## src/rtl/pc_sel_ctrl_pkg.sv

```systemverilog
// rtl/pc_sel_ctrl_pkg.sv - PC mux selection codes and sequencer state encoding
package pc_sel_ctrl_pkg;

   localparam logic [1:0] PC_SEL_NEXT   = 2'b00;
   localparam logic [1:0] PC_SEL_VEC    = 2'b01;
   localparam logic [1:0] PC_SEL_ZERO   = 2'b10;
   localparam logic [1:0] PC_SEL_BRANCH = 2'b11;

   typedef enum logic [2:0] {
      ST_BOOT   = 3'd0,
      ST_RUN    = 3'd1,
      ST_DRAIN  = 3'd2,
      ST_SAVE   = 3'd3,
      ST_VECTOR = 3'd4
   } pc_state_e;

endpackage

```

## src/rtl/pc_sel_ctrl.sv

```systemverilog
// rtl/pc_sel_ctrl.sv - PC select/enable sequencer: boot fetch, interrupt entry, exception redirect
module pc_sel_ctrl
   import pc_sel_ctrl_pkg::*;
#(
   parameter int DRAIN_CYCLES = 3,
   parameter int CNT_W        = 4
) (
   input  logic       clk,
   input  logic       rst,
   input  logic       stall,
   input  logic       branch_taken,
   input  logic       int_req,
   input  logic       exc_req,
   input  logic       vec_valid,
   input  logic       save_done,
   output logic [1:0] selection,
   output logic       pc_enable,
   output logic       flush,
   output logic       vec_req,
   output logic       vec_sel,
   output logic       save_pc,
   output logic       int_ack
);

   pc_state_e        state_q, state_d;
   logic             int_pend_q, int_pend_d;
   logic [CNT_W-1:0] cnt_q, cnt_d;

   always_ff @(posedge clk) begin
      if (rst) begin
         state_q    <= ST_BOOT;
         int_pend_q <= 1'b0;
         cnt_q      <= '0;
      end else begin
         state_q    <= state_d;
         int_pend_q <= int_pend_d;
         cnt_q      <= cnt_d;
      end
   end

   always_comb begin
      state_d   = state_q;
      cnt_d     = cnt_q;
      selection = PC_SEL_NEXT;
      pc_enable = 1'b0;
      flush     = 1'b0;
      vec_req   = 1'b0;
      vec_sel   = 1'b0;
      save_pc   = 1'b0;
      int_ack   = 1'b0;

      // Outputs stay at their idle values while reset is held.
      if (!rst) begin
         unique case (state_q)
            ST_BOOT: begin
               vec_req = 1'b1;
               if (vec_valid) begin
                  selection = PC_SEL_VEC;
                  pc_enable = 1'b1;
                  state_d   = ST_RUN;
               end
            end
            ST_RUN: begin
               pc_enable = 1'b1;
               if (exc_req) begin
                  selection = PC_SEL_ZERO;
                  flush     = 1'b1;
               end else if (branch_taken) begin
                  selection = PC_SEL_BRANCH;
                  flush     = 1'b1;
               end else if (int_pend_q) begin
                  pc_enable = 1'b0;
                  flush     = 1'b1;
                  cnt_d     = CNT_W'(DRAIN_CYCLES - 1);
                  state_d   = ST_DRAIN;
               end else if (stall) begin
                  pc_enable = 1'b0;
               end
            end
            ST_DRAIN: begin
               flush = 1'b1;
               if (cnt_q == '0) begin
                  state_d = ST_SAVE;
               end else begin
                  cnt_d = cnt_q - 1'b1;
               end
            end
            ST_SAVE: begin
               save_pc = 1'b1;
               if (save_done) begin
                  state_d = ST_VECTOR;
               end
            end
            ST_VECTOR: begin
               vec_req = 1'b1;
               vec_sel = 1'b1;
               if (vec_valid) begin
                  selection = PC_SEL_VEC;
                  pc_enable = 1'b1;
                  int_ack   = 1'b1;
                  state_d   = ST_RUN;
               end
            end
            default: begin
               state_d = ST_BOOT;
            end
         endcase
      end

      // A request arriving during VECTOR is not latched; ack clears the flag.
      int_pend_d = (int_pend_q | (int_req & (state_q != ST_VECTOR))) & ~int_ack;
   end

endmodule

```

## config.mk

```make
export PLATFORM = ihp-sg13g2
export DESIGN_NAME = pc_sel_ctrl
export DESIGN_NICKNAME = d
export VERILOG_FILES = /design/src/rtl/pc_sel_ctrl_pkg.sv /design/src/rtl/pc_sel_ctrl.sv
export SDC_FILE = /design/constraint.sdc
export NUM_CORES = 1
export LEC_CHECK = 0
export CAP_MARGIN = 20
export CORE_AREA = 18 18 81 84
export CTS_CLUSTER_SIZE = 6
export DETAILED_ROUTE_END_ITERATION = 7
export DIE_AREA = 0 0 99 102
export DONT_BUFFER_PORTS = 1
export GPL_TIMING_DRIVEN = 0
export MAX_ROUTING_LAYER = Metal4
export SYNTH_ARGS = -nofsm -noshare
export SYNTH_HDL_FRONTEND = slang
export SYNTH_SLANG_ARGS = --single-unit
export TNS_END_PERCENT = 1
```

## constraint.sdc

```tcl
create_clock -name clk -period 0.9 [get_ports clk]
set_input_delay 0.18 -clock clk [delete_from_list [all_inputs] [get_ports clk]]
set_output_delay 0.18 -clock clk [all_outputs]
set_load 0.05 [all_outputs]
```

### Word-level counts from Yosys, hierarchy flattened

Cells that the tools add are included.

* $add $sub $neg: 1
* multipliers: 0
* div/mod/pow operators: 0
* magnitude comparators: 0
* eq/ne operators: 12
* shift operators: 0
* multiplexer cells: 37
* bitwise gates (word level): 4
* reduce and logical (&&, ||, !) cells: 6

Operator list (number)
* two-way mux 1 bit: 19
* two-way mux 3 bit: 6
* two-way mux 4 bit: 4
* inequality test 2 bit, second input constant: 6
* one-hot mux 3 bit (4 select lines): 1
* one-hot mux 4 bit (2 select lines): 1
* == test 3 x 2 -> 1 bit, second input constant: 2
* two-way mux 2 bit: 3
* AND reduction 6 bit: 1
* AND reduction 5 bit: 1
* zero test 4 bit: 1
* one-hot mux 1 bit (2 select lines): 2
* one-hot mux 2 bit (2 select lines): 1
* subtractor 4 x 1 -> 4 bit, second input constant: 1
* == test 3 x 1 -> 1 bit, second input constant: 1
* == test 3 bit, second input constant: 1
* zero test 3 bit: 1
* inequality test 3 bit, second input constant: 1
* AND 1 bit: 2
* inequality test 2 x 1 -> 1 bit, second input constant: 1
* nonzero test 2 bit: 1
* OR reduction 2 bit: 1
* inverter 1 bit: 1
* OR 1 bit: 1

* bits in registers: 8
* bits in latches: 0
* bits in writable memories: 0
* memory bits (read-only): 0
* output and inout bits: 8
* memories: 0

### Longest topological paths before layout

Gate-level depths: netlist of run 1.

* word-level depth: 6
* depth in mapped cells: 5
* gate-level depth less buffers: 4

### Least setup slack after synthesis of run 1

OpenSTA, ideal clock, no wires.

* path kind: register to output
* start point: register state_q[1]
* end point: output port int_ack
* arrival: 1.105 ns
* path slack: -0.385 ns
* stages on the path, launching flop included: 6
* cell sequence: dfrbpq_1 > buf_8 > nor2_1 > nand2_1 > nor2_1 > and2_1

* longest elaborated chain between the ends: 3

Ends and longest elaborated chain
* from (decl): line pc_sel_ctrl.sv:25 `pc_state_e state_q, state_d;`
* from (signal assigned): line pc_sel_ctrl.sv:35 `state_q <= state_d;`
* == test 3 bit: line pc_sel_ctrl.sv:54 `unique case (state_q)`
* two-way mux 1 bit: line pc_sel_ctrl.sv:54
* two-way mux 1 bit: line pc_sel_ctrl.sv:53 `if (!rst) begin`
* to (decl): line pc_sel_ctrl.sv:22 `output logic int_ack`

No other way between the ends.

### Worst setup path in the final report of run 1

Same ends and word-level chain as after synthesis.

==> summary.md, run 1 <==
| Metric | Value |
|---|---|
| Status | `complete, but fails checks` |
| Failing checks | `setup timing` |
| R2R Path End | `state_q[2]$_SDFFE_PP0P_` |
| PortBufs | `0` |
| Pins Over Slew Limit | `0` |
| Gate Count Post-Synth | `77` |
| Number of tapcells | `0` |
| Worst Hold Slack | `0.149 ns` |
| Fin. Hold Viols | `0` |
| Slowest stage delay, CP | `0.25 ns` |
| Crit path max fanout | `3` |
| Max Freq | `823 MHz` |
| Worst path depth | `5` |
| Slowest CP cell | `and2_2` |
| Root Buffer Master | `buf_2` |
| Row count | `17` |
| Seq cells post-synth | `8` |
| Max-cap viol count | `0` |
| PwrDens | `573 nW/um^2` |
| Wl on Metal2 | `1.42 mm` |
| Initial Utilization | `26.4%` |
| Worst Path Buf+Inv | `1` |
| Setup violators final | `15` |
| Vias per Instance | `6.24` |
| Fin nets | `117` |
| Drt wl/cell | `23.6 um` |
| Iter 0 DRT Violations | `90` |
| Leak | `169 nW` |
| GRT overflow | `0` |
| VDD IR max | `2970 uV` |
| Critical Path Sink Type | `primary output` |
| Wire length on Metal4 | `99 um` |
| Share of layout cells above drive strength 1 | `29.6%` |
| Tot GR Track Use | `5.30%` |
| Clock tree buffer depth | `2` |
| Most common cell after layout, fill and taps aside | `buf_1` |
| Vias in the first global route | `653` |
| Cell family with most CP delay | `simple AND/OR/NAND/NOR gates` |
| CTS tree | `built` |
| Distinct cells, synth | `26` |
| Worst r2r path cells | `12` |
| Detail Route Antenna Nets | `0` |
| Maximum number of pins on one net before global-route repair | `9` |
| DP Worst Slack | `-0.332 ns` |
| Ports | `16` |
| Synthesis-to-finish area growth | `32.2%` |
| Max-fanout violation count | `0` |
| Most frequent cells in the layout | `buf_1, a21oi_1, buf_2, tiehi` |
| Clock skew | `0.000881 ns` |
| First drt pass iteration count | `4` |
| Reg-to-reg startpoint | `state_q[1]$_SDFFE_PP0P_` |
| GPL Wtd Cong | `0.574` |
| Crit path time final | `1.22 ns` |
| Synth top area cells | `dfrbpq_1, a21oi_1, nor3_1` |
| Tightest Hold Check Type | `input port to register` |
| WL final | `2.54 mm` |
| Via Count | `674` |
| Setup CP Type | `register to primary output` |
| Synth Area per Inst | `13.8 sq um` |
| Antenna Cells | `0` |
| Post-DP HPWL | `1.88 mm` |
| CTS H-Tree Depth | `1` |
| Total CTS buffers | `3` |
| Clock slew seen by the registers of the worst setup and hold paths | `0.05 ns` |
| Worst-skew pair later-pin latency | `0.15 ns` |
| Reg2reg setup slack | `-0.24 ns` |
| Share of the synthesized area in the top cell type | `37.0%` |
| DR WL Metal3 | `1.02 mm` |
| CP Launch Type | `register` |
| Register area share after synthesis | `37.0%` |
| Number of remaining DRC errors | `0` |
| Setup TNS | `-2.59 ns` |
| Clock sink count | `8` |
| CP startpoint | `state_q[1]$_SDFFE_PP0P_` |
| Max_slew headroom | `80.2%` |
| Die area | `10,100 sq um` |
| Synth warn | `1` |
| Core Region | `4010 sq um` |
| Initial antenna violation count | `0` |
| Worst slew pin tran | `0.497 ns` |
| Syn Std Cell Area | `1060 sq um` |
| Die height | `102 um` |
| Fin crit share | `135%` |
| CP endpoint | `int_ack` |
| First-pass GRT wire length | `4.28 mm` |
| RSZ-0062 raised after global routing | `true` |
| Cells along the critical path | `buf_8, nor2_2, nand2_2, nor2_2, and2_2` |
| Biggest area consumer among synthesized cells | `dfrbpq_1` |
| CP required | `0.72 ns` |
| Hold Crit Start | `rst` |
| Filler cells | `265` |
| Die span in x | `99 um` |
| Post-route setup slack | `-0.316 ns` |
| Critical path data arrival time | `1.04 ns` |
| Most frequent CP cell | `nor2_2` |
-- report_power, final --
group | switching [mW] | internal, mW | total, mW
registers | 0.0119 | 0.492 | 0.504
clock network | 0.0842 | 0.0785 | 0.163
logic | 0.0840 | 0.0519 | 0.136
total | 0.180 | 0.622 | 0.802
-- repair_timing --
item / in CTS / in global routing
gates resized for setup: 13 / 5
setup buffers: 19 / 0
hold buffers: 0 / 0
endpoints found under the setup margin: 15 / 16
pin swaps: 12 / 7
-- synthesized netlist by cell type --
cell type	count
nor4_1	3
nand2_1	2
or2_1	1
o21ai_1	6
a21o_1	2
tiehi	1
nor2b_2	1
buf_1	1
and2_1	2
dfrbpq_1	8
nor3_2	1
a221oi_1	1
buf_8	1
and3_1	1
nand3_1	2
nor4_2	1
a22oi_1	1
and4_1	1
buf_4	1
nor2_1	5
nor2b_1	3
nor2_2	2
a21oi_1	11
inv_1	5
nand2b_1	4
nor3_1	10
-- area by class of cell --
type	count	area (sq um)	area share, %
timing repair buffer	20	185	13.2
clock buffer	4	34.5	2.46
buffer	3	45.4	3.24
inverter	5	27.2	1.94
tie	8	58.1	4.15
sequential	8	397	28.4
multi-input combinational	60	653	46.6
-- worst min path at each step --
| stage | to | cells after the start | slack, ns |
|---|---|---|---|
| detailed placement | cnt_q[3]$_SDFFE_PP0P_ | 2 | 0.29 |
| finish | state_q[2]$_SDFFE_PP0P_ | 2 | 0.15 |
| CTS | state_q[2]$_SDFFE_PP0P_ | 2 | 0.15 |
| floorplan | cnt_q[3]$_SDFFE_PP0P_ | 2 | 0.26 |
| global placement | cnt_q[3]$_SDFFE_PP0P_ | 2 | 0.28 |
| global route | state_q[2]$_SDFFE_PP0P_ | 2 | 0.13 |
-- through the flow --
step	power, mW	std cells	cell area (sq um)	utilization (%)
finish	0.802	108	1400	34.9
global route	0.837	108	1400	34.9
CTS	0.804	111	1420	35.3
detailed placement	0.618	88	1190	29.6
global placement	0.613	84	1160	28.9
floorplan	0.600	84	1160	-
-- logic make-up after synthesis --
group / count (synthesis) / synth area share [%]
other: 1 / 0.685
buffers and inverters: 8 / 6.85
DFF: 8 / 37.0
and+or+nand+nor: 39 / 36.1
AOI/OAI and AO/OA: 21 / 19.3
-- metal layers --
| metal | track usage [%] | vias to the layer above | part of all wire (%) |
|---|---|---|---|
| Metal3 | 5.20 | 25 | 40 |
| Metal4 | 0 | 0 | 3.9 |
| Metal2 | 10.7 | 314 | 56 |
| Metal5 | - | - | 0 |
| Metal1 | - | 335 | - |
-- worst register-to-register path, stage delays in order (launching register included) --
cell and delay, ns:
dfrbpq_2 0.20, buf_8 0.08, nor2_2 0.07, nand2_2 0.07, buf_1 0.07, buf_1 0.06, buf_1 0.06, buf_1 0.06
buf_2 0.07, buf_1 0.06, buf_2 0.08, nor3_2 0.06, a21o_1 0.08
-- flip-flops by register name (all words and copies together) (netlist names) --
register / cells
state_q: 3
cnt_q: 4
int_pend_q: 1
Note: power is estimated with default switching activity, not from simulation.
==> inputs of run 2 (changes only) <==
--- a/config.mk
+++ b/config.mk
@@ -12,7 +12,6 @@
 export DIE_AREA = 0 0 99 102
 export DONT_BUFFER_PORTS = 1
 export GPL_TIMING_DRIVEN = 0
-export MAX_ROUTING_LAYER = Metal4
 export SYNTH_ARGS = -nofsm -noshare
 export SYNTH_HDL_FRONTEND = slang
 export SYNTH_SLANG_ARGS = --single-unit
==> summary.md, run 2 (synthesis results as in run 1) <==
| Metric | Value |
|---|---|
| Worst Hold Slack | `0.152 ns (+0.00295 ns)` |
| Detail Route Antenna Nets | `0 (unchanged)` |
| Critical Path Sink Type | `primary output` |
| Drt wl/cell | `23.4 um (-0.47%)` |
| Crit path max fanout | `3 (unchanged)` |
| Via Count | `645 (-4.3%)` |
| Fin crit share | `135% (-0.19 points)` |
| Maximum number of pins on one net before global-route repair | `9 (unchanged)` |
| Total CTS buffers | `3 (unchanged)` |
| Initial antenna violation count | `0 (unchanged)` |
| Most common cell after layout, fill and taps aside | `buf_1` |
| Vias per Instance | `5.97 (-4.3%)` |
| First drt pass iteration count | `4 (unchanged)` |
| Worst-skew pair later-pin latency | `0.15 ns (about the same)` |
| First-pass GRT wire length | `4.26 mm (-0.68%)` |
| VDD IR max | `2940 uV (-0.79%)` |
| Max reg flops | `4 (unchanged)` |
| Max-cap viol count | `0 (unchanged)` |
| CTS H-Tree Depth | `1 (unchanged)` |
| Clock skew | `0.000474 ns (-0.000407 ns)` |
| Number of tapcells | `0 (unchanged)` |
| Most frequent cells in the layout | `buf_1, a21oi_1, buf_2, tiehi` |
| GRT overflow | `0 (unchanged)` |
| Clock sink count | `8 (unchanged)` |
| Setup violators final | `15 (unchanged)` |
| Finished Cell Area | `1400 sq um (unchanged)` |
| Iter 0 DRT Violations | `103 (+14%)` |
| PwrDens | `571 nW/um^2 (-0.26%)` |
| Most flops, register | `cnt_q` |
| Failing checks | `setup timing` |
| Die height | `102 um (unchanged)` |
| Crit path time final | `1.21 ns (-0.00168 ns)` |
| CP Launch Type | `register` |
| Die span in x | `99 um (unchanged)` |
| Core Region | `4010 sq um (unchanged)` |
| WL final | `2.53 mm (-0.47%)` |
| Setup CP Type | `register to primary output` |
| Die area | `10,100 sq um (unchanged)` |
| Post-DP HPWL | `1.88 mm (unchanged)` |
| Worst slew pin tran | `0.499 ns (+0.00150 ns)` |
| Ports | `16 (unchanged)` |
| Post-route setup slack | `-0.314 ns (+0.00168 ns)` |
| Fin nets | `117 (unchanged)` |
| CP required | `0.72 ns (about the same)` |
| Synthesis-to-finish area growth | `32.2% (unchanged)` |
| Tightest Hold Check Type | `input port to register` |
| GPL Wtd Cong | `0.466 (-19%)` |
| Post-CTS Hold Buffers | `0 (unchanged)` |
| Fin. Hold Viols | `0 (unchanged)` |
| Share of layout cells above drive strength 1 | `29.6% (unchanged)` |
| Antenna Cells | `0 (unchanged)` |
| Clock slew seen by the registers of the worst setup and hold paths | `0.05 ns (about the same)` |
| Placement Cell Area | `1190 sq um (unchanged)` |
| Critical path data arrival time | `1.03 ns (about the same)` |
| Initial Utilization | `26.4% (unchanged)` |
| Biggest registers after layout | `cnt_q: 4 flops, state_q: 3 flops, int_pend_q: 1 flops` |
| Design Power | `800 uW (-0.26%)` |
| Status | `complete, but fails checks` |
| Max_slew headroom | `80.1% (about the same)` |
| Clock tree buffer depth | `2 (unchanged)` |
| Root Buffer Master | `buf_2` |
| Tot GR Track Use | `3.84% (-1.5 points)` |
| Row count | `17 (unchanged)` |
| Max Freq | `824 MHz (+0.14%)` |
| CTS tree | `built` |
| Max-fanout violation count | `0 (unchanged)` |
| Number of remaining DRC errors | `0 (unchanged)` |
| RSZ-0062 raised after global routing | `true` |
| Leak | `169 nW (unchanged)` |
| Pins Over Slew Limit | `0 (unchanged)` |
| Vias in the first global route | `653 (unchanged)` |
| PortBufs | `0 (unchanged)` |
==> run 2: what timing repair did <==
action,4_1_cts,5_1_grt
endpoints found under the setup margin,15,16
setup buffers,19,0
pin swaps,12,7
gates resized for setup,13,5
==> run 2: worst max-delay path, stage by stage (launching register included) <==
cell and delay (ns):
dfrbpq_2 0.20, buf_8 0.07, nor2_2 0.07, nand2_2 0.07, nor2_2 0.21, and2_2 0.25
==> run 2: per-layer routing <==
metal	track usage, %	part of all wire, %	wire (um)	vias up
Metal5	0	0	0	-
Metal4	0	3.2	82	0
Metal3	5.20	39	1000	19
Metal2	10.7	57	1450	292
Metal1	-	-	-	334
==> run 2: metrics by stage <==
| step | worst slack (ns) | utilization, % | std cells | TNS [ns] |
|---|---|---|---|---|
| after floorplan | -0.124 | - | 84 | -0.472 |
| after global placement | -0.241 | 28.9 | 84 | -1.24 |
| after detailed placement | -0.332 | 29.6 | 88 | -2.65 |
| after CTS | -0.303 | 35.3 | 111 | -2.63 |
| after global routing | -0.372 | 34.9 | 108 | -3.68 |
| final | -0.314 | 34.9 | 108 | -2.56 |
==> run 2: path summary, 6_finish.rpt <==
kind / startpoint / to / slack (ns) / cells past startpoint
min: rst / state_q[2]$_SDFFE_PP0P_ / 0.15 / 2
max: state_q[1]$_SDFFE_PP0P_ / int_ack / -0.31 / 5
max reg2reg: state_q[1]$_SDFFE_PP0P_ / state_q[2]$_SDFFE_PP0P_ / -0.24 / 12
min reg2reg: cnt_q[3]$_SDFFE_PP0P_ / cnt_q[3]$_SDFFE_PP0P_ / 0.30 / 2
==> run 2: cell type report <==
class	count	area [sq um]
Fill cell	265	2610
Multi-Input combinational cell	60	653
Sequential cell	8	397
Timing Repair Buffer	20	185
Tie cell	8	58.1
Buffer	3	45.4
Clock buffer	4	34.5
Inverter	5	27.2
==> run 2: power by group <==
part           switching (mW)  internal, mW
Clock                  0.0821        0.0784
Combinational          0.0840        0.0519
Sequential             0.0118         0.492
==> inputs of run 3 (changes only) <==
--- a/config.mk
+++ b/config.mk
@@ -12,6 +12,7 @@
 export DIE_AREA = 0 0 99 102
 export DONT_BUFFER_PORTS = 1
 export GPL_TIMING_DRIVEN = 0
+export PLACE_DENSITY_LB_ADDON = 0.1
 export SYNTH_ARGS = -nofsm -noshare
 export SYNTH_HDL_FRONTEND = slang
 export SYNTH_SLANG_ARGS = --single-unit
==> summary.md, run 3 (synthesis results as in run 1) <==
| Metric | Value |
|---|---|
| Status | `complete, but fails checks` |
| Failing checks | `setup timing` |
| Detail Route Antenna Nets | `0 (unchanged)` |
| Worst Path Buf+Inv | `1 (unchanged)` |
| Die area | `10,100 sq um (unchanged)` |
| Post-DP HPWL | `1.80 mm (-4.3%)` |
| Slowest CP cell | `and2_2` |
| Placed Cells | `88 (unchanged)` |
| R2R Path End | `state_q[2]$_SDFFE_PP0P_` |
| Via Count | `574 (-11%)` |
| Most frequent CP cell | `nor2_2` |
| Crit path time final | `1.20 ns (-0.0114 ns)` |
| Clock tree buffer depth | `2 (unchanged)` |
| Worst path depth | `5 (unchanged)` |
| Fin nets | `103 (-12%)` |
| Setup TNS | `-2.33 ns (+0.230 ns)` |
| Critical Path Sink Type | `primary output` |
| Most flops, register | `cnt_q` |
| Ports | `16 (unchanged)` |
| Die span in x | `99 um (unchanged)` |
| Clock slew seen by the registers of the worst setup and hold paths | `0.06 ns (about the same)` |
| WL final | `2.27 mm (-10%)` |
| First drt pass iteration count | `4 (unchanged)` |
| Core Util, Final | `31.8% (-3.1 points)` |
| DR WL Metal3 | `1.04 mm (+4.0%)` |
| Finished Cell Area | `1280 sq um (-8.9%)` |
| Max_slew headroom | `80.1% (about the same)` |
| Design Power | `787 uW (-1.7%)` |
| Non-Filler Instances | `94 (-13%)` |
| Tightest Hold Check Type | `input port to register` |
| Die height | `102 um (unchanged)` |
| Tot GR Track Use | `3.42% (-0.42 points)` |
| Max Freq | `832 MHz (+0.95%)` |
| CTS tree | `built` |
| PwrDens | `617 nW/um^2 (+8.0%)` |
| Root Buffer Master | `buf_2` |
| CP endpoint | `int_ack` |
| Post-CTS Hold Buffers | `0 (unchanged)` |
| Pins Over Slew Limit | `0 (unchanged)` |
| RSZ-0062 raised after global routing | `true` |
| Cell family with most CP delay | `simple AND/OR/NAND/NOR gates` |
| Reg-to-reg startpoint | `state_q[2]$_SDFFE_PP0P_` |
| Iter 0 DRT Violations | `45 (-56%)` |
| Reg2reg setup slack | `-0.23 ns (about the same)` |
| Maximum number of pins on one net before global-route repair | `9 (unchanged)` |
| Share of layout cells above drive strength 1 | `26.6% (-3.0 points)` |
| Max reg flops | `4 (unchanged)` |
| Clock sink count | `8 (unchanged)` |
| CP Launch Type | `register` |
| Worst r2r path cells | `5 (-7)` |
| Fin crit share | `134% (-1.3 points)` |
| Row count | `17 (unchanged)` |
| Number of tapcells | `0 (unchanged)` |
| Wire length on Metal4 | `60 um (-27%)` |
| CP startpoint | `state_q[1]$_SDFFE_PP0P_` |
| GPL Wtd Cong | `0.552 (+18%)` |
| GRT overflow | `0 (unchanged)` |
| Drt wl/cell | `24.1 um (+2.9%)` |
| Wl on Metal2 | `1.17 mm (-19%)` |
| Biggest registers after layout | `cnt_q: 4 flops, state_q: 3 flops, int_pend_q: 1 flops` |
| CP required | `0.72 ns (about the same)` |
| Worst Hold Slack | `0.139 ns (-0.0132 ns)` |
| DP Worst Slack | `-0.336 ns (-0.00411 ns)` |
| Post-route setup slack | `-0.303 ns (+0.0114 ns)` |
| Fin. Hold Viols | `0 (unchanged)` |
| Clock skew | `0.00377 ns (+0.00330 ns)` |
| PortBufs | `0 (unchanged)` |
| CTS H-Tree Depth | `1 (unchanged)` |
| Max-cap viol count | `0 (unchanged)` |
| Number of remaining DRC errors | `0 (unchanged)` |
| Placement Cell Area | `1190 sq um (unchanged)` |
| Core Region | `4010 sq um (unchanged)` |
| Cells along the critical path | `buf_8, nor2_2, nand2_2, nor2_2, and2_2` |
| Most common cell after layout, fill and taps aside | `a21oi_1` |
| Antenna Cells | `0 (unchanged)` |
| Worst-skew pair later-pin latency | `0.16 ns (about the same)` |
| Vias in the first global route | `603 (-7.7%)` |
| Setup CP Type | `register to primary output` |
| Leak | `174 nW (+2.7%)` |
| Initial Utilization | `26.4% (unchanged)` |
| Crit path max fanout | `3 (unchanged)` |
| Worst slew pin tran | `0.499 ns (+0.000144 ns)` |
| Total CTS buffers | `3 (unchanged)` |
| Max-fanout violation count | `0 (unchanged)` |
| Most frequent cells in the layout | `a21oi_1, tiehi, nor3_1, o21ai_1, dfrbpq_1` |
| Setup violators final | `15 (unchanged)` |
| Critical path data arrival time | `1.02 ns (about the same)` |
| Vias per Instance | `6.11 (+2.2%)` |
| First-pass GRT wire length | `3.67 mm (-14%)` |
| Initial antenna violation count | `0 (unchanged)` |
| Synthesis-to-finish area growth | `20.4%` |
| Filler cells | `279 (+5.3%)` |
| Slowest stage delay, CP | `0.25 ns (about the same)` |
| VDD IR max | `3240 uV (+10%)` |
run 3: changes by cell type in the layout (fill, tap and decap cells not counted), sizes merged:
cell | previous run | this run
buf | 27 | 13
run 3: cell type report:
| cell class | instances | area, sq um | share of cell area, % |
|---|---|---|---|
| multi-input cells | 60 | 646 | 50.6 |
| flip-flops and latches | 8 | 396 | 31.0 |
| repair buffers | 6 | 68.9 | 5.41 |
| tie cells | 8 | 58.1 | 4.55 |
| plain buffers | 3 | 45.4 | 3.56 |
| clock buffers | 4 | 34.5 | 2.70 |
| inverters | 5 | 27.2 | 2.13 |
run 3: how the worst min path moves through the flow:
stage | slack, ns | depth (start not counted) | startpoint | end
6_report | 0.14 | 1 | save_done | state_q[2]$_SDFFE_PP0P_
4_1_cts | 0.14 | 1 | save_done | state_q[2]$_SDFFE_PP0P_
2_1_floorplan | 0.26 | 2 | cnt_q[3]$_SDFFE_PP0P_ | cnt_q[3]$_SDFFE_PP0P_
3_3_place_gp | 0.28 | 2 | cnt_q[3]$_SDFFE_PP0P_ | cnt_q[3]$_SDFFE_PP0P_
5_1_grt | 0.12 | 1 | save_done | state_q[2]$_SDFFE_PP0P_
3_5_place_dp | 0.28 | 2 | cnt_q[3]$_SDFFE_PP0P_ | cnt_q[3]$_SDFFE_PP0P_
run 3: routing by layer:
metal   vias to the layer above  global-route usage, %  share of wire, %
Metal1                      306                      -                 -
Metal2                      257                   8.23                51
Metal3                       11                   5.69                46
Metal4                        0                      0               2.6
Metal5                        -                      0                 0
run 3: power breakdown:
group,internal (mW),total [mW],switching (mW)
Sequential,0.491,0.502,0.0117
Combinational,0.0380,0.113,0.0751
Clock,0.0787,0.171,0.0926
Total,0.607,0.787,0.179
run 3: repair_timing:
item	CTS	global route
setup buffers	2	0
endpoints found under the setup margin	15	15
gates resized for setup	9	0
pin swaps	11	4
